--- src/rtl/uart_tx_fifo_ctrl_pkg.sv ---
// uart_tx_fifo_ctrl_pkg: register map offsets, STATUS bit positions and the
// serialiser state type shared by the UART TX block.
package uart_tx_fifo_ctrl_pkg;

  localparam int UART_IO_BIT_DEFAULT  = 22;
  localparam int UART_SEL_BIT_DEFAULT = 8;

  // register offsets, addr[3:2]
  localparam logic [1:0] UART_REG_DATA   = 2'd0;
  localparam logic [1:0] UART_REG_STATUS = 2'd1;
  localparam logic [1:0] UART_REG_DIV    = 2'd2;

  // STATUS bit indices
  localparam int UART_ST_BUSY  = 0;
  localparam int UART_ST_FULL  = 1;
  localparam int UART_ST_EMPTY = 2;
  localparam int UART_ST_OVF   = 3;

  typedef enum logic [1:0] {
    ST_IDLE  = 2'd0,
    ST_START = 2'd1,
    ST_DATA  = 2'd2,
    ST_STOP  = 2'd3
  } uart_state_e;

endpackage

--- src/rtl/uart_tx_fifo_ctrl_fifo.sv ---
// uart_tx_fifo_ctrl_fifo: synchronous FIFO with a combinational head output.
// Push is ignored when full; the caller only pops when not empty.
module uart_tx_fifo_ctrl_fifo #(
  parameter int DEPTH = 16,
  parameter int WIDTH = 8
) (
  input  logic                     clk,
  input  logic                     rst_n,
  input  logic                     i_push,
  input  logic [WIDTH-1:0]         i_wdata,
  input  logic                     i_pop,
  output logic [WIDTH-1:0]         o_rdata,
  output logic                     o_full,
  output logic                     o_empty,
  output logic [$clog2(DEPTH):0]   o_level
);

  localparam int AW = $clog2(DEPTH);
  localparam int LW = AW + 1;
  localparam logic [LW-1:0] FULL_CNT = LW'(DEPTH);
  localparam logic [LW-1:0] CNT_ONE  = LW'(1);

  logic [WIDTH-1:0] r_mem [DEPTH];
  logic [AW-1:0]    r_wr_ptr;
  logic [AW-1:0]    r_rd_ptr;
  logic [LW-1:0]    r_count;
  logic             w_do_push;
  logic             w_do_pop;

  assign o_full    = (r_count == FULL_CNT);
  assign o_empty   = (r_count == '0);
  assign o_level   = r_count;
  assign o_rdata   = r_mem[r_rd_ptr];
  assign w_do_push = i_push & ~o_full;
  assign w_do_pop  = i_pop & ~o_empty;

  // storage array; no reset needed, contents qualified by the count
  always_ff @(posedge clk) begin
    if (w_do_push) r_mem[r_wr_ptr] <= i_wdata;
  end

  // pointers wrap naturally at DEPTH (power of two); count tracks occupancy
  always_ff @(posedge clk or negedge rst_n) begin
    if (!rst_n) begin
      r_wr_ptr <= '0;
      r_rd_ptr <= '0;
      r_count  <= '0;
    end else begin
      if (w_do_push) r_wr_ptr <= r_wr_ptr + AW'(1);
      if (w_do_pop)  r_rd_ptr <= r_rd_ptr + AW'(1);
      case ({w_do_push, w_do_pop})
        2'b10:   r_count <= r_count + CNT_ONE;
        2'b01:   r_count <= r_count - CNT_ONE;
        default: r_count <= r_count;
      endcase
    end
  end

endmodule

--- src/rtl/uart_tx_fifo_ctrl.sv ---
// uart_tx_fifo_ctrl: memory-mapped UART transmitter (8N1 / 8N2).
// Byte stores to DATA fill a TX FIFO; a baud-rate FSM serialises them.
// Optional macro UART_SIM_PRINT_EN echoes accepted bytes with $display for
// simulation logs; serial behaviour is identical with or without it.
//
// state    | meaning
// ST_IDLE  | line high, waiting for a byte in the FIFO
// ST_START | start bit (line low), one divisor period
// ST_DATA  | 8 data bits LSB first, one divisor period each
// ST_STOP  | line high for STOP_BITS divisor periods
module uart_tx_fifo_ctrl
  import uart_tx_fifo_ctrl_pkg::*;
#(
  parameter int IO_MEM_MAP_BIT   = UART_IO_BIT_DEFAULT,
  parameter int UART_MEM_MAP_BIT = UART_SEL_BIT_DEFAULT,
  parameter int FIFO_DEPTH       = 16,
  parameter int DIV_WIDTH        = 16,
  parameter int DEFAULT_DIV      = 868,
  parameter int STOP_BITS        = 1
) (
  input  logic        clk,
  input  logic        rst_n,
  input  logic [31:0] mem_addr_i,
  input  logic        mem_rstrb_i,
  output logic [31:0] mem_rdata_o,
  input  logic [3:0]  mem_wmask_i,
  input  logic [31:0] mem_wdata_i,
  output logic        uart_tx_o,
  output logic        tx_irq_o
);

  localparam int LW = $clog2(FIFO_DEPTH) + 1;
  localparam logic [DIV_WIDTH-1:0] DIV_RST = DIV_WIDTH'(DEFAULT_DIV);
  localparam logic [DIV_WIDTH-1:0] DIV_ONE = DIV_WIDTH'(1);

  logic                 w_sel;
  logic [1:0]           w_reg;
  logic                 w_rd;
  logic                 w_push_req;
  logic                 w_div_wr;
  logic                 w_fifo_full;
  logic                 w_fifo_empty;
  logic [LW-1:0]        w_fifo_level;
  logic [7:0]           w_fifo_rdata;
  logic [7:0]           w_level8;
  logic [31:0]          w_rd_val;
  logic                 w_unused;

  logic [DIV_WIDTH-1:0] r_div;
  logic                 r_ovf;
  logic [31:0]          r_rdata;

  uart_state_e          r_state, w_state_nxt;
  logic [DIV_WIDTH-1:0] r_baud, w_baud_nxt;
  logic [DIV_WIDTH-1:0] r_div_lat, w_div_lat_nxt;
  logic [2:0]           r_bit, w_bit_nxt;
  logic                 r_stop, w_stop_nxt;
  logic [7:0]           r_shift, w_shift_nxt;
  logic                 r_tx, w_tx_nxt;
  logic                 w_pop;
  logic                 w_start;
  logic                 w_baud_zero;

  assign w_sel      = mem_addr_i[IO_MEM_MAP_BIT] & mem_addr_i[UART_MEM_MAP_BIT];
  assign w_reg      = mem_addr_i[3:2];
  assign w_rd       = w_sel & mem_rstrb_i;
  assign w_push_req = w_sel & (w_reg == UART_REG_DATA) & mem_wmask_i[0];
  assign w_div_wr   = w_sel & (w_reg == UART_REG_DIV) & (mem_wmask_i[1:0] == 2'b11);
  assign w_level8   = 8'(w_fifo_level);
  assign w_unused   = ^{mem_addr_i, mem_wdata_i, mem_wmask_i};

  // the full check inside the FIFO uses the count before this cycle's pop,
  // so a push while full is dropped even if the FSM pops on the same edge
  uart_tx_fifo_ctrl_fifo #(
    .DEPTH (FIFO_DEPTH),
    .WIDTH (8)
  ) u_fifo (
    .clk     (clk),
    .rst_n   (rst_n),
    .i_push  (w_push_req & ~w_fifo_full),
    .i_wdata (mem_wdata_i[7:0]),
    .i_pop   (w_pop),
    .o_rdata (w_fifo_rdata),
    .o_full  (w_fifo_full),
    .o_empty (w_fifo_empty),
    .o_level (w_fifo_level)
  );

  // read-data mux for the addressed register
  always_comb begin
    w_rd_val = '0;
    case (w_reg)
      UART_REG_STATUS: begin
        w_rd_val[UART_ST_BUSY]  = (r_state != ST_IDLE);
        w_rd_val[UART_ST_FULL]  = w_fifo_full;
        w_rd_val[UART_ST_EMPTY] = w_fifo_empty;
        w_rd_val[UART_ST_OVF]   = r_ovf;
        w_rd_val[15:8]          = w_level8;
      end
      UART_REG_DIV:    w_rd_val[DIV_WIDTH-1:0] = r_div;
      default:         w_rd_val = '0;
    endcase
  end

  // register file: divisor, sticky overflow (new overflow beats the clear), registered read data
  always_ff @(posedge clk or negedge rst_n) begin
    if (!rst_n) begin
      r_div   <= DIV_RST;
      r_ovf   <= 1'b0;
      r_rdata <= '0;
    end else begin
      if (w_div_wr) begin
        r_div <= (mem_wdata_i[DIV_WIDTH-1:0] == '0) ? DIV_ONE : mem_wdata_i[DIV_WIDTH-1:0];
      end
      if (w_push_req && w_fifo_full) begin
        r_ovf <= 1'b1;
      end else if (w_rd && (w_reg == UART_REG_STATUS)) begin
        r_ovf <= 1'b0;
      end
      r_rdata <= w_rd ? w_rd_val : '0;
    end
  end

  assign w_baud_zero = (r_baud == '0);

  // serialiser next-state: baud counter runs div-1..0 per bit, divisor latched per frame
  always_comb begin
    w_state_nxt   = r_state;
    w_baud_nxt    = r_baud;
    w_div_lat_nxt = r_div_lat;
    w_bit_nxt     = r_bit;
    w_stop_nxt    = r_stop;
    w_shift_nxt   = r_shift;
    w_tx_nxt      = r_tx;
    w_pop         = 1'b0;
    w_start       = 1'b0;
    case (r_state)
      ST_IDLE: begin
        if (!w_fifo_empty) w_start = 1'b1;
      end
      ST_START: begin
        if (w_baud_zero) begin
          w_state_nxt = ST_DATA;
          w_tx_nxt    = r_shift[0];
          w_bit_nxt   = '0;
          w_baud_nxt  = r_div_lat - DIV_ONE;
        end else begin
          w_baud_nxt  = r_baud - DIV_ONE;
        end
      end
      ST_DATA: begin
        if (w_baud_zero) begin
          w_baud_nxt = r_div_lat - DIV_ONE;
          if (r_bit == 3'd7) begin
            w_state_nxt = ST_STOP;
            w_tx_nxt    = 1'b1;
            w_stop_nxt  = (STOP_BITS == 2);
          end else begin
            w_bit_nxt   = r_bit + 3'd1;
            w_shift_nxt = r_shift >> 1;
            w_tx_nxt    = r_shift[1];
          end
        end else begin
          w_baud_nxt = r_baud - DIV_ONE;
        end
      end
      ST_STOP: begin
        if (w_baud_zero) begin
          if (r_stop) begin
            w_stop_nxt = 1'b0;
            w_baud_nxt = r_div_lat - DIV_ONE;
          end else if (!w_fifo_empty) begin
            w_start = 1'b1;
          end else begin
            w_state_nxt = ST_IDLE;
          end
        end else begin
          w_baud_nxt = r_baud - DIV_ONE;
        end
      end
      default: w_state_nxt = ST_IDLE;
    endcase
    // frame start, shared by IDLE and back-to-back STOP
    if (w_start) begin
      w_state_nxt   = ST_START;
      w_pop         = 1'b1;
      w_shift_nxt   = w_fifo_rdata;
      w_div_lat_nxt = r_div;
      w_baud_nxt    = r_div - DIV_ONE;
      w_tx_nxt      = 1'b0;
    end
  end

  // serialiser state register; the TX line is a flop so it cannot glitch
  always_ff @(posedge clk or negedge rst_n) begin
    if (!rst_n) begin
      r_state   <= ST_IDLE;
      r_baud    <= '0;
      r_div_lat <= DIV_RST;
      r_bit     <= '0;
      r_stop    <= 1'b0;
      r_shift   <= '0;
      r_tx      <= 1'b1;
    end else begin
      r_state   <= w_state_nxt;
      r_baud    <= w_baud_nxt;
      r_div_lat <= w_div_lat_nxt;
      r_bit     <= w_bit_nxt;
      r_stop    <= w_stop_nxt;
      r_shift   <= w_shift_nxt;
      r_tx      <= w_tx_nxt;
    end
  end

  assign uart_tx_o   = r_tx;
  assign tx_irq_o    = w_fifo_empty & (r_state == ST_IDLE);
  assign mem_rdata_o = r_rdata;

`ifdef UART_SIM_PRINT_EN
  // simulation log of every byte store, accepted or dropped
  always_ff @(posedge clk) begin
    if (rst_n && w_push_req) begin
      if (!w_fifo_full) $display("[%0t ps][UART]: %c", $time, mem_wdata_i[7:0]);
      else              $display("[UART] overflow");
    end
  end
`endif

endmodule

--- config.mk ---
export PLATFORM = ihp-sg13g2
export DESIGN_NAME = uart_tx_fifo_ctrl
export DESIGN_NICKNAME = d
export VERILOG_FILES = /design/src/rtl/uart_tx_fifo_ctrl_pkg.sv /design/src/rtl/uart_tx_fifo_ctrl_fifo.sv /design/src/rtl/uart_tx_fifo_ctrl.sv
export SDC_FILE = /design/constraint.sdc
export NUM_CORES = 1
export LEC_CHECK = 0
export BUFFER_PORTS_ARGS = -buffer_cell sg13g2_buf_1
export CAP_MARGIN = 20
export CORE_ASPECT_RATIO = 1.4
export CORE_MARGIN = 20
export CORE_UTILIZATION = 59
export DETAILED_ROUTE_END_ITERATION = 12
export PLACE_DENSITY_LB_ADDON = 0.1
export RECOVER_POWER = 100
export SLEW_MARGIN = 20
export SYNTH_ARGS = -nofsm -noshare
export SYNTH_HDL_FRONTEND = slang
export SYNTH_SLANG_ARGS = --single-unit
export TNS_END_PERCENT = 50
--- constraint.sdc ---
create_clock -name clk -period 2.2 [get_ports clk]
set_input_delay 0.44 -clock clk [delete_from_list [all_inputs] [get_ports clk]]
set_output_delay 0.44 -clock clk [all_outputs]
set_load 0.01 [all_outputs]
### Yosys cells after proc, flatten, opt, wreduce, memory -nomap -nowiden

Memories as Yosys holds them, arrays and structs flattened.
Cells that the tools add are included.

| storage, ports and cells | value |
|---|---|
| input bits | 71 |
| memory bits (read-only) | 0 |
| output and inout port bits | 34 |
| register bits | 93 |
| latch bits | 0 |
| bits in writable memories | 128 |
| memories | 1 |

| cells by class | value |
|---|---|
| add/subtract/negate cells | 8 |
| $mul | 0 |
| shifts and indexed selects | 0 |
| reduce and logical (&&, ||, !) cells | 24 |
| bitwise logic cells | 12 |
| divide/modulo/power cells | 0 |
| equal/unequal tests | 23 |
| mux-type cells | 45 |
| order comparisons | 0 |

Memories:

| name | depth | bits a word | read ports | clocked after memory_dff | wr ports | line | text |
|---|---|---|---|---|---|---|---|
| u_fifo.r_mem | 16 | 8 | 1 | 0 | 1 | uart_tx_fifo_ctrl_fifo.sv:23 | `logic [WIDTH-1:0] r_mem [DEPTH];` |

Operators with widths:

| kind | number |
|---|---|
| $mux W16 | 6 |
| $sub A16 B1 Y16 const B | 3 |
| $logic_not A16 Y1 | 2 |
| $mux W8 | 4 |
| $pmux W16 S2 | 1 |
| $pmux W8 S2 | 1 |
| $mux W1 | 15 |
| $ne A3 B3 Y1 const B | 5 |
| $mux W2 | 7 |
| $reduce_bool A2 Y1 | 7 |
| $ne A2 B2 Y1 const B | 6 |
| $and A1 B1 Y1 | 10 |
| $eq A2 B2 Y1 const B | 5 |
| $pmux W5 S2 | 1 |
| $mux W3 | 3 |
| $add A4 B1 Y4 const B | 2 |
| $pmux W4 S2 | 1 |
| $reduce_and A4 Y1 | 2 |
| $reduce_and A7 Y1 | 1 |
| $eq A2 B1 Y1 const B | 3 |
| $pmux W1 S2 | 3 |
| $pmux W2 S3 | 1 |
| $pmux W3 S2 | 1 |
| $reduce_and A3 Y1 | 2 |
| other kinds (16) | 20 |

### Longest topological paths before layout

Gate-level depths: netlist of the first run.

| logic depth | value |
|---|---|
| depth after elaboration | 9 |
| gate-level depth with buffers | 12 |

### Cells and area by module

Synthesis of the first run repeated with hierarchy kept, for this count alone.

| unflattened totals | value |
|---|---|
| cell total of the unflattened synthesis | 945 |
| area, all modules | 20082.8 µm² |

Modules (own cells, without submodules):

| module | seq. area each (µm²) | area each (µm²) | cells an instance | times used |
|---|---|---|---|---|
| uart_tx_fifo_ctrl_fifo | 6907.4 | 12517.5 | 476 | 1 |
| uart_tx_fifo_ctrl | 3870.1 | 7565.3 | 469 | 1 |

### Worst setup path before layout of the first run

Ideal clock, no wire load.

| timing | value |
|---|---|
| kind | reg2reg |
| from | reg r_baud[10] |
| to | reg r_baud[14] |
| clock period less this slack | 1.861 ns |
| cell stages (with the launch flop) | 12 |
| path buffers | 3 |
| arrival time | 1.734 ns |
| setup slack | 0.339 ns |
| required time | 2.073 ns |
| cells stage by stage | dfrbpq_1 buf_1 nor4_1 nand4_1 o21ai_1 buf_4 buf_2 mux2_1 or3_1 or4_1 a221oi_1 a21oi_1 |

| on the way | value |
|---|---|
| longest elaborated chain between the ends | 5 |
| elaborated cells on any way between the ends | 11 |
| those cells by class | add/sub (1); eq/ne (1); mux (6); reduce/logical (3) |

Ends and longest elaborated chain:

| element | line | text |
|---|---|---|
| start: declaration | uart_tx_fifo_ctrl.sv:54 | `logic [DIV_WIDTH-1:0] r_baud, w_baud_nxt;` |
| start signal: assignment | uart_tx_fifo_ctrl.sv:206 | `r_baud <= w_baud_nxt;` |
| parallel branches: the longest is 5 deep, another holds $sub A16 B1 Y16 | -- |  |

Several ways; the timed one is not identified.
A chain may end at the register's enable or synchronous reset.

### Worst setup path after layout of the first run

| timing | value |
|---|---|
| from | reg r_baud[3] |
| to | reg r_baud[3] |

The elaborated chain is that of the path after synthesis.

==> out/results.ini, run 1 <==
[power_and_ir_drop]
power.density_nw_per_um2=457.7
ir_drop_v=0.005415
leakage_nw=730.8

[synthesis]
synth.top_cells.by_count=220 x sg13g2_dfrbpq_1, 151 x sg13g2_mux2_1, 86 x sg13g2_buf_1, 65 x sg13g2_o21ai_1, 51 x sg13g2_nand2_1
post_synthesis_share_of_cell_area_spent_on_and_or_nand_and_nor_gates_pct=8.917
number_of_distinct_library_cells_after_synthesis=36
main_combinational_cell_family_by_area_after_synthesis=multiplexers
synthesized_flop_and_latch_total=220
synth.area.mux_share_pct=22.06
syn-instance-count=887
fraction_of_the_mapped_netlist_area_in_compound_gates_pct=6.596
synth-seq-area-share_pct=55.75
postSynthAreaPerCell_um2=21.79
biggest_area_consumer_among_synthesized_cells=sg13g2_dfrbpq_1
synth_area_leaders=sg13g2_dfrbpq_1 56%, sg13g2_mux2_1 14%, sg13g2_mux4_1 7.9%
netlist_area_um2=19330
synth-xor-area-share_pct=1.802
netlist.area_leader.share_pct=55.75
yosys.cell_count.top_type=sg13g2_dfrbpq_1
yosys_warnings=1
ys.flop_type=sg13g2_dfrbpq_1

[setup_path]
cp_max_fo=8
startpoint_type=flip-flop
worst_path_cell_chain=nor4_1, nand4_1, o21ai_1, buf_2, buf_1, buf_2, buf_1, nand2_1, o21ai_1, and3_1, mux2_1, a21o_1
setup.worst_path.end_class=flip-flop
critical_path_endpoint=r_baud[3]
crit_slowest_cell=sg13g2_nor4_1
worst_path_depth=12
crit_path_start=r_baud[3]
crit-reg2reg-launch=r_baud[3]
crit_required_ns=2.39
ff2ff_setup_slack_ns=0.13
timing.reg2reg.worst_path_depth=12
max_stage_delay_ns=0.30
worstPathArrival_ns=2.25
combined_buffer_and_inverter_count_along_the_critical_path=4
critical_path.top_delay_family=simple AND/OR/NAND/NOR gates
reg_to_reg_critical_path_endpoint=r_baud[3]
criticalPathCategory=flip-flop to flip-flop

[cts]
ctsLongestPathBuffers=3
clock_tree.root_cell=sg13g2_buf_8
ctsHtreeMaxLevel=2
clkSlewWorstSetupHoldPaths_ns=0.03
clock_tree_from_tritoncts=done
cts_inserted_buffers=33
clk-insertion-delay-late_ns=0.30
clock_sinks=220
post_cts_sizing=0

[drt]
wl_metal2_mm=19.75
wl_metal3_mm=12.27
drt_pre_antenna_iters=4
detail_route.wl_per_cell_um=29.48
vias=7049
drt.antenna.violating_nets=0
route.final.wire_length_mm=33.04
number_of_violations_reported_at_the_end_of_detailed_routing_iteration_0=367
avgViaCountPerCell=6.288
metal4_wirelength_mm=1.018
drc_errors=0

[grt]
antenna_found_initial=0
grt_first_pass_wirelength_mm=50.82
maximum_number_of_pins_on_one_net_before_global_route_repair=9
first_global_vias=7152
gr-total-overflow=0
grtUsageTotal_pct=8.995

[floorplanning]
die_y_um=254.2
num_tap_cells=0
core.rowCount=55
core_region_area_um2=31730
floorplan.initialDensity_pct=60.91
top_level_ports=105
die_area_um2=49050
horizontal_die_dimension_um=193.0

[sta]
skew_ns=0.006302
grt_setup_unrepaired=no
final.min_clock_period_ns=2.067
timing_max_transition_violations_final=0
achievable_frequency_ghz=0.4839
maxSlewHeadroom_pct=77.82
hold_slack_ns=0.2905
setup_total_negative_slack_ns=0
hold_violations=0
min_period_over_period_pct=93.94
finalWorstSetupSlack_ns=0.1333
max_slew.worst_pin.slew_ns=0.5561
finalSetupViolations=0
drv_fanout=0

[run]
max_cap_viol_count=0

[layout]
drive_above_1_share_pct=3.836
finalCoreUtilization_pct=69.73
stdcell_count=1121
n_fill_cell=1433
final_nets=1193
antennaDiodeCount=0
layout-area-overhead-vs-synth_pct=14.47

[placement]
io_buffers=42
preCtsSetupSlack_ns=0.02959
placed_cells=1084
dp.final_hpwl_mm=25.64
placer_congestion_estimate=0.4608

[min_path]
holdCritPathClass=input port to flip-flop

[outcome]
outcome=finished, final reports clean

==> how the worst min path moves through the flow <==
stage / from / cells past startpoint / end
2_1_floorplan: r_div[5] / 1 / mem_rdata_o[5]
4_1_cts: mem_wdata_i[8] / 2 / r_div[8]
3_5_place_dp: r_baud[9] / 2 / r_baud[9]
5_1_grt: mem_wdata_i[8] / 2 / r_div[8]
3_3_place_gp: r_div_lat[10] / 2 / r_div_lat[10]
6_report: mem_wdata_i[8] / 2 / r_div[8]
==> state kept, by name, summed over array words and instances, names as in the netlist, 4 cells and up <==
signal / flops
mem_rdata_o: 16
r_baud: 16
r_div: 16
r_div_lat: 16
r_shift: 8
u_fifo.o_level: 5
u_fifo.r_mem: 128
u_fifo.r_rd_ptr: 4
u_fifo.r_wr_ptr: 4
==> power by group <==
group          total, mW  internal [mW]  switching [mW]
clock               3.10           2.01            1.10
combinational      0.790          0.427           0.363
sequential          6.23           5.99           0.244
==> layout make-up <==
type	instances	area (µm²)	area share, %
Clock inverter	1	10.89	0.04920
Clock buffer	33	1388	6.273
Sequential cell	220	10780	48.70
Tie cell	144	1045	4.723
Timing Repair Buffer	154	1143	5.166
Multi-Input combinational cell	540	7606	34.37
Inverter	29	157.9	0.7134
==> worst reg2reg max path: cells and delay by family, from the launching register on <==
kind,cells,stage delay (ns)
multiplexers,1,0.18
flip-flops,1,0.19
buffers and inverters,4,0.50
AO/OA/AOI/OAI,3,0.28
AND/OR/NAND/NOR,4,0.79
==> cells by family after synthesis <==
logic type	count (synthesis)
AOI/OAI and AO/OA	129
xor gates and xnor gates	24
buffers and inverters	125
DFF	220
muxes	191
other	2
and+or+nand+nor	196
==> timing repair <==
| item | CTS | global route |
|---|---|---|
| setup endpoints to repair | 0 | 10 |
| hold buffers | 0 | 0 |
| endpoints found under the hold margin | 0 | 0 |
| setup buffers | 0 | 3 |
==> layer usage <==
| layer | vias to the layer above | share of wire, % | GRT usage [%] |
|---|---|---|---|
| Metal1 | 3681 | - | - |
| Metal2 | 3216 | 60 | 25.47 |
| Metal3 | 152 | 37 | 11.84 |
| Metal4 | 0 | 3.1 | 0.04463 |
| Metal5 | - | 0 | 0 |
==> cell usage in the layout (no fill, tap or decap), types with 5 or more instances in the layout <==
cell type / n
sg13g2_nor4_1: 9
sg13g2_nand3_1: 18
sg13g2_dfrbpq_1: 220
sg13g2_nor2_1: 42
sg13g2_and2_1: 12
sg13g2_buf_8: 6
sg13g2_mux4_1: 40
sg13g2_nand2_1: 51
sg13g2_tiehi: 128
sg13g2_xor2_1: 5
sg13g2_tielo: 16
sg13g2_nor3_1: 14
sg13g2_xnor2_1: 19
sg13g2_inv_1: 29
sg13g2_buf_2: 5
sg13g2_mux2_1: 151
sg13g2_o21ai_1: 65
sg13g2_nand2b_1: 6
sg13g2_a221oi_1: 7
sg13g2_buf_16: 28
sg13g2_a21o_1: 10
sg13g2_nor2b_1: 13
sg13g2_nand4_1: 9
sg13g2_a22oi_1: 11
sg13g2_nand3b_1: 5
sg13g2_buf_1: 148
sg13g2_a21oi_1: 35
==> per-stage QoR <==
step / power [mW] / instance area, µm²
finish: 10.13 / 22130
global placement: 7.028 / 20740
CTS: 10.15 / 22140
detailed placement: 7.058 / 20740
floorplan: 6.863 / 20360
global route: 10.40 / 22130
No activity file was read; power rests on OpenSTA's default activity.
==> inputs of run 2 (changes only) <==
- ABC_AREA: unset -> 1
- CORE_MARGIN: 20 -> unset
==> run 2 against run 1 <==
Effect of this change: non-clock buffer count grew 35; sequential power is essentially flat; total power shrank 0.30%; clock power is essentially flat; critical endpoint is now r_baud[12].
==> out/results.ini, run 2 <==
[outcome]
outcome=finished, final reports clean  ; unchanged

[cts]
clock_tree_from_tritoncts=done  ; unchanged
ctsLongestPathBuffers=3  ; unchanged
cts_inserted_buffers=33  ; unchanged
clock_sinks=220  ; unchanged
ctsHtreeMaxLevel=2  ; unchanged
clock_tree.root_cell=sg13g2_buf_8  ; unchanged
clk-insertion-delay-late_ns=0.30  ; about the same
clkSlewWorstSetupHoldPaths_ns=0.03  ; about the same
number_of_hold_repair_buffers_added_at_the_cts_stage=0  ; unchanged

[layout]
largest_reg_flops=128  ; unchanged
n_fill_cell=1515  ; was 1433
mostFrequentLayoutCell=sg13g2_nand2_1  ; was sg13g2_dfrbpq_1
layout.cells.most_common_list=223 x sg13g2_nand2_1, 220 x sg13g2_dfrbpq_1, 186 x sg13g2_o21ai_1  ; was 220 x sg13g2_dfrbpq_1, 151 x sg13g2_mux2_1, 148 x sg13g2_buf_1
drive_above_1_share_pct=3.883  ; was 3.836%
finalCoreUtilization_pct=70.45  ; was 69.73%
antennaDiodeCount=0  ; unchanged
layout-area-overhead-vs-synth_pct=17.15  ; was 14.47%
final_nets=1540  ; was 1193
regMostFlops=u_fifo.r_mem  ; unchanged

[sta]
final.min_clock_period_ns=1.983  ; was 2.067 ns
hold_violations=0  ; unchanged
grt_setup_unrepaired=no  ; unchanged
finalSetupViolations=0  ; unchanged
setup_total_negative_slack_ns=0  ; unchanged
timing_max_transition_violations_final=0  ; unchanged
achievable_frequency_ghz=0.5042  ; was 0.4839 GHz
min_period_over_period_pct=90.16  ; was 93.94%
maxSlewHeadroom_pct=86.28  ; was 77.82%
finalWorstSetupSlack_ns=0.2166  ; was 0.1333 ns
skew_ns=0.004519  ; was 0.006302 ns
drv_fanout=0  ; unchanged
max_slew.worst_pin.slew_ns=0.3440  ; was 0.5561 ns

[synthesis]
synthesized_flop_and_latch_total=220  ; unchanged
netlist.area_leader.share_pct=57.20  ; was 55.75%
syn-instance-count=1184  ; was 887
synth_area_leaders=sg13g2_dfrbpq_1 57%, sg13g2_o21ai_1 9.0%, sg13g2_nand2_1 8.6%  ; was sg13g2_dfrbpq_1 56%, sg13g2_mux2_1 14%, sg13g2_mux4_1 7.9%
number_of_distinct_library_cells_after_synthesis=33  ; was 36
synth-seq-area-share_pct=57.20  ; was 55.75%
postSynthAreaPerCell_um2=15.91  ; was 21.79 µm²
ys.flop_type=sg13g2_dfrbpq_1  ; unchanged
netlist_area_um2=18840  ; was 19330 µm²
yosys_warnings=1  ; unchanged
biggest_area_consumer_among_synthesized_cells=sg13g2_dfrbpq_1  ; unchanged
yosys.cell_count.top_type=sg13g2_nand2_1  ; was sg13g2_dfrbpq_1
synth.top_cells.by_count=223 x sg13g2_nand2_1, 220 x sg13g2_dfrbpq_1, 186 x sg13g2_o21ai_1, 82 x sg13g2_nand3_1, 79 x sg13g2_buf_1  ; was 220 x sg13g2_dfrbpq_1, 151 x sg13g2_mux2_1, 86 x sg13g2_buf_1, 65 x sg13g2_o21ai_1, 51 x sg13g2_nand2_1

[drt]
detail_route.wl_per_cell_um=24.73  ; was 29.48 µm
number_of_violations_reported_at_the_end_of_detailed_routing_iteration_0=597  ; was 367
drt.antenna.violating_nets=0  ; unchanged
drc_errors=0  ; unchanged
route.final.wire_length_mm=36.31  ; was 33.04 mm
vias=8677  ; was 7049
avgViaCountPerCell=5.911  ; was 6.288
drt_pre_antenna_iters=5  ; was 4

[setup_path]
criticalPathCategory=flip-flop to flip-flop  ; unchanged
setup.worst_path.end_class=flip-flop  ; unchanged
startpoint_type=flip-flop  ; unchanged
worstPathArrival_ns=2.15  ; was 2.25 ns
crit_path_start=u_fifo.o_level[0]  ; was r_baud[3]
ff2ff_setup_slack_ns=0.22  ; was 0.13 ns
crit-reg2reg-launch=u_fifo.o_level[0]  ; was r_baud[3]
reg_to_reg_critical_path_endpoint=r_baud[12]  ; was r_baud[3]
critical_path_endpoint=r_baud[12]  ; was r_baud[3]
cp_max_fo=7  ; was 8
crit_required_ns=2.37  ; was 2.39 ns
timing.reg2reg.worst_path_depth=17  ; was 12

[grt]
maximum_number_of_pins_on_one_net_before_global_route_repair=9  ; unchanged
first_global_vias=8320  ; was 7152
gr-total-overflow=0  ; unchanged
grtUsageTotal_pct=10.49  ; was 8.995%
antenna_found_initial=0  ; unchanged
grt_first_pass_wirelength_mm=56.42  ; was 50.82 mm

[placement]
placer_congestion_estimate=0.4711  ; was 0.4608
preCtsSetupSlack_ns=0.1178  ; was 0.02959 ns
dp.final_hpwl_mm=27.90  ; was 25.64 mm
io_buffers=42  ; unchanged

[power_and_ir_drop]
ir_drop_v=0.006830  ; was 0.005415 V
leakage_nw=689.8  ; was 730.8 nW
total_power_mw=10.10  ; was 10.13 mW
power.density_nw_per_um2=457.4  ; was 457.7 nW/µm²

[min_path]
holdCritPathClass=flip-flop to flip-flop  ; was input port to flip-flop

[floorplanning]
die_area_um2=45850  ; was 49050 µm²
top_level_ports=105  ; unchanged
core_region_area_um2=31330  ; was 31730 µm²
floorplan.initialDensity_pct=60.13  ; was 60.91%
num_tap_cells=0  ; unchanged
horizontal_die_dimension_um=186.0  ; was 193.0 µm
core.rowCount=55  ; unchanged
die_y_um=246.5  ; was 254.2 µm

[run]
max_cap_viol_count=0  ; unchanged

## run 2: cell types whose count changed in the layout (fill, tap and decap cells not counted), moves of 46 or more
cell,before,now
sg13g2_nand3_1,18,82
sg13g2_nand2_1,51,223
sg13g2_nand2b_1,6,72
sg13g2_mux2_1,151,0
sg13g2_o21ai_1,65,186
sg13g2_inv_1,29,75
## run 2: worst min path at each step
| stage | from | endpoint | slack (ns) | cells past startpoint |
|---|---|---|---|---|
| after global placement | r_bit[1] | r_bit[1] | 0.27 | 2 |
| after floorplan | r_div[5] | mem_rdata_o[5] | 0.25 | 1 |
| final | u_fifo.r_mem[1][1] | u_fifo.r_mem[1][1] | 0.29 | 2 |
| after global routing | mem_wdata_i[8] | r_div[8] | 0.27 | 2 |
| after CTS | mem_wdata_i[8] | r_div[8] | 0.28 | 2 |
| after detailed placement | u_fifo.r_mem[4][0] | u_fifo.r_mem[4][0] | 0.28 | 2 |
## run 2: area by class of cell
type / count / area (µm²) / share of cell area (%)
clock buffers: 33 / 1388 / 6.288
clock inverters: 1 / 10.89 / 0.04932
inverters: 78 / 433.6 / 1.964
multi-input cells: 803 / 7022 / 31.81
flip-flops and latches: 220 / 10780 / 48.82
tie cells: 144 / 1045 / 4.735
repair buffers: 189 / 1397 / 6.329
## run 2: power by group
part / switching [mW] / internal (mW) / total [mW]
clock network: 1.11 / 2.01 / 3.12
logic: 0.452 / 0.321 / 0.773
registers: 0.200 / 6.01 / 6.21
## run 2: metal layers
layer / share of wire (%) / wire length (µm) / GRT usage, % / up-vias
Metal5: 0.033 / 12 / 0 / -
Metal4: 5.0 / 1799 / 0.5271 / 2
Metal3: 38 / 13760 / 14.18 / 231
Metal2: 57 / 20740 / 28.57 / 3914
Metal1: - / - / - / 4530
## run 2: worst max-delay path, cell delays in order, from the launching register on
cell and delay (ns):
sg13g2_dfrbpq_1 0.22, sg13g2_inv_1 0.06, sg13g2_nand4_1 0.05, sg13g2_buf_1 0.15, sg13g2_nand2b_2 0.10, sg13g2_inv_2 0.06
sg13g2_nand2_2 0.07, sg13g2_buf_8 0.09, sg13g2_nand2_1 0.03, sg13g2_nand2_1 0.08, sg13g2_nor2_2 0.08, sg13g2_nand4_1 0.14
sg13g2_nor3_2 0.15, sg13g2_nand2_1 0.10, sg13g2_nor2b_1 0.11, sg13g2_nand3b_1 0.16, sg13g2_o21ai_1 0.13, sg13g2_a21oi_1 0.09
## run 2: per-stage QoR
stage          hold slack (ns)  area, µm²  instances
5_1_grt                 0.2696      22070       1468
2_1_floorplan           0.2467      19870       1326
3_5_place_dp            0.2800      20650       1431
6_report                0.2852      22070       1468
3_3_place_gp            0.2724      20650       1431
4_1_cts                 0.2757      22050       1465
## run 2: repair_timing
| action | in CTS | in global routing |
|---|---|---|
| setup endpoints to repair | 0 | 12 |
| setup buffers | 0 | 3 |
| resized for setup | 0 | 2 |
## run 2: cells by family after synthesis
group	count (synthesis)	share of synthesized area, %
AOI/OAI and AO/OA	301	15.09
DFF	220	57.20
buffers and inverters	159	5.470
other	2	0.07704
and+or+nand+nor	486	20.93
xor gates and xnor gates	16	1.233
==> inputs of run 3 (changes only) <==
--- a/config.mk
+++ b/config.mk
@@ -13,5 +13,5 @@
 export DETAILED_ROUTE_END_ITERATION = 12
 export PLACE_DENSITY_LB_ADDON = 0.1
-export RECOVER_POWER = 100
+export RECOVER_POWER = 50
 export SLEW_MARGIN = 20
 export SYNTH_ARGS = -nofsm -noshare
==> constraint.sdc (replaced) <==
create_clock -name clk -period 2.2 [get_ports clk]
set_input_delay 0.22 -clock clk [delete_from_list [all_inputs] [get_ports clk]]
set_output_delay 0.22 -clock clk [all_outputs]
set_load 0.01 [all_outputs]
==> run 3 against run 2 <==
Effect of this change: hold slack lost 0.20 ns; sequential power is essentially flat; core utilization grew 0.30 points; setup slack lost 0.099 ns; critical path depth grew 4; largest cell class unchanged; clock-buffer cell count is the same; sequential share of layout area shrank 0.21 points.
==> out/results.ini, run 3 (same netlist as run 2, synthesis figures left out) <==
[outcome]
outcome=finished, final reports clean  ; unchanged

[placement]
io_buffers=42  ; unchanged
dp.final_hpwl_mm=27.68  ; was 27.90 mm
placer_congestion_estimate=0.4657  ; was 0.4711

[floorplanning]
die_area_um2=45850  ; unchanged
core_region_area_um2=31330  ; unchanged
floorplan.initialDensity_pct=60.13  ; unchanged
core.rowCount=55  ; unchanged
horizontal_die_dimension_um=186.0  ; unchanged
die_y_um=246.5  ; unchanged
top_level_ports=105  ; unchanged
num_tap_cells=0  ; unchanged

[drt]
drt.antenna.violating_nets=0  ; unchanged
wl_metal2_mm=20.30  ; was 20.74 mm
drc_errors=0  ; unchanged
metal4_wirelength_mm=1.898  ; was 1.799 mm
vias=8784  ; was 8677
number_of_violations_reported_at_the_end_of_detailed_routing_iteration_0=599  ; was 597
detail_route.wl_per_cell_um=24.59  ; was 24.73 µm
route.final.wire_length_mm=36.30  ; was 36.31 mm
wl_metal3_mm=14.08  ; was 13.76 mm
drt_pre_antenna_iters=5  ; unchanged
avgViaCountPerCell=5.951  ; was 5.911

[sta]
hold_violations=0  ; unchanged
achievable_frequency_ghz=0.4803  ; was 0.5042 GHz
max_slew.worst_pin.slew_ns=0.3365  ; was 0.3440 ns
setup_total_negative_slack_ns=0  ; unchanged
final.min_clock_period_ns=2.082  ; was 1.983 ns
maxSlewHeadroom_pct=86.58  ; was 86.28%
min_period_over_period_pct=94.64  ; was 90.16%
finalSetupViolations=0  ; unchanged
drv_fanout=0  ; unchanged
skew_ns=0.01073  ; was 0.004519 ns
timing_max_transition_violations_final=0  ; unchanged

[grt]
first_global_vias=8354  ; was 8320
gr-total-overflow=0  ; unchanged
maximum_number_of_pins_on_one_net_before_global_route_repair=9  ; unchanged
antenna_found_initial=0  ; unchanged
grt_first_pass_wirelength_mm=56.02  ; was 56.42 mm
grtUsageTotal_pct=10.42  ; was 10.49%

[setup_path]
timing.reg2reg.worst_path_depth=21  ; was 17
crit_required_ns=2.38  ; was 2.37 ns
ff2ff_setup_slack_ns=0.12  ; was 0.22 ns
reg_to_reg_critical_path_endpoint=r_baud[15]  ; was r_baud[12]
startpoint_type=flip-flop  ; unchanged
criticalPathCategory=flip-flop to flip-flop  ; unchanged
crit-reg2reg-launch=r_baud[15]  ; was u_fifo.o_level[0]
cp_max_fo=4  ; was 7
setup.worst_path.end_class=flip-flop  ; unchanged
worstPathArrival_ns=2.26  ; was 2.15 ns

[run]
max_cap_viol_count=0  ; unchanged

[layout]
regMostFlops=u_fifo.r_mem  ; unchanged
finalCoreUtilization_pct=70.75  ; was 70.45%
layout-area-overhead-vs-synth_pct=17.65  ; was 17.15%
largest_reg_flops=128  ; unchanged
drive_above_1_share_pct=4.404  ; was 3.883%
antennaDiodeCount=0  ; unchanged
layout.cells.most_common_list=220 x sg13g2_nand2_1, 220 x sg13g2_dfrbpq_1, 187 x sg13g2_buf_1  ; was 223 x sg13g2_nand2_1, 220 x sg13g2_dfrbpq_1, 186 x sg13g2_o21ai_1
final_nets=1548  ; was 1540

[min_path]
hold-path-cell-count=2  ; unchanged
min-delay-start=mem_wdata_i[8]  ; was u_fifo.r_mem[1][1]
min_to=r_div[8]  ; was u_fifo.r_mem[1][1]
holdCritPathClass=input port to flip-flop  ; was flip-flop to flip-flop

[power_and_ir_drop]
ir_drop_v=0.01235  ; was 0.006830 V
power.density_nw_per_um2=456.4  ; was 457.4 nW/µm²
leakage_nw=687.2  ; was 689.8 nW
total_power_mw=10.12  ; was 10.10 mW

[cts]
clock_tree_from_tritoncts=done  ; unchanged
clock_tree.root_cell=sg13g2_buf_8  ; unchanged
cts_inserted_buffers=33  ; unchanged
clock_sinks=220  ; unchanged
clk-insertion-delay-late_ns=0.30  ; about the same
number_of_hold_repair_buffers_added_at_the_cts_stage=0  ; unchanged
ctsHtreeMaxLevel=2  ; unchanged
ctsLongestPathBuffers=3  ; unchanged
clkSlewWorstSetupHoldPaths_ns=0.03  ; about the same

[run 3: cell types whose count changed in the layout (fill, tap and decap cells not counted)]
| cell | delta |
|---|---|
| sg13g2_buf_1 | +4 |
| sg13g2_buf_2 | +3 |
| sg13g2_buf_8 | +1 |
| sg13g2_nand2_1 | -3 |
| sg13g2_nand2_2 | +3 |
| sg13g2_nor2b_1 | -1 |
| sg13g2_nor2b_2 | +1 |
[run 3: routing by layer]
metal | global-route usage, % | vias up | part of all wire, %
Metal3 | 14.33 | 253 | 39
Metal1 | - | 4537 | -
Metal2 | 28.16 | 3992 | 56
Metal5 | 0 | - | 0.036
Metal4 | 0.4612 | 2 | 5.2
[run 3: final cells by class]
| class | instances | area [µm²] |
|---|---|---|
| multi-input combinational | 803 | 7036 |
| timing repair buffer | 197 | 1477 |
| clock buffer | 33 | 1388 |
| sequential | 220 | 10780 |
| clock inverter | 1 | 10.89 |
| fill | 1499 | 9166 |
| tie | 144 | 1045 |
| inverter | 78 | 433.6 |
[run 3: power by group]
group / internal (mW) / total [mW] / switching, mW
clock: 2.01 / 3.12 / 1.12
combinational: 0.327 / 0.794 / 0.467
sequential: 6.01 / 6.20 / 0.193
[run 3: worst max-delay path by stage]
| stage | startpoint | endpoint | slack (ns) |
|---|---|---|---|
| after global routing | r_baud[15] | r_baud[15] | -0.03 |
| after floorplan | r_state[1] | r_baud[11] | 0.38 |
| after global placement | r_baud[13] | r_baud[15] | 0.16 |
| after detailed placement | r_baud[15] | r_baud[11] | 0.13 |
| after CTS | r_baud[15] | r_baud[11] | 0.11 |
| final | r_baud[15] | r_baud[15] | 0.12 |
[run 3: what timing repair did]
item	CTS	global route
resized for setup	0	5
hold endpoints to repair	0	0
setup endpoints to repair	0	6
setup buffers	0	14
[run 3: worst max-delay path: stages, from the launching register on]
cell	delay (ns)
sg13g2_dfrbpq_1	0.21
sg13g2_nor2_1	0.06
sg13g2_nand2_2	0.05
sg13g2_nor2_2	0.05
sg13g2_buf_1	0.07
sg13g2_buf_1	0.06
sg13g2_buf_1	0.06
sg13g2_buf_1	0.06
sg13g2_buf_1	0.06
sg13g2_nand3_1	0.04
sg13g2_nand2_1	0.05
sg13g2_nand2_1	0.04
sg13g2_nand2_1	0.08
sg13g2_nor2_2	0.08
sg13g2_nand4_1	0.18
sg13g2_nor3_2	0.20
sg13g2_nand3_1	0.21
sg13g2_nor3_2	0.17
sg13g2_nand2_1	0.08
sg13g2_nand2_1	0.04
sg13g2_nand3_1	0.06
sg13g2_nand2_1	0.04
[run 3: through the flow]
stage	area, µm²	hold slack [ns]	std cells	setup slack (ns)
2_1_floorplan	19870	0.2467	1326	0.3774
3_3_place_gp	20640	0.2726	1428	0.1644
3_5_place_dp	20640	0.2801	1428	0.1265
4_1_cts	22030	0.07201	1462	0.1112
5_1_grt	22170	0.07224	1476	-0.03072
6_report	22170	0.08593	1476	0.1179
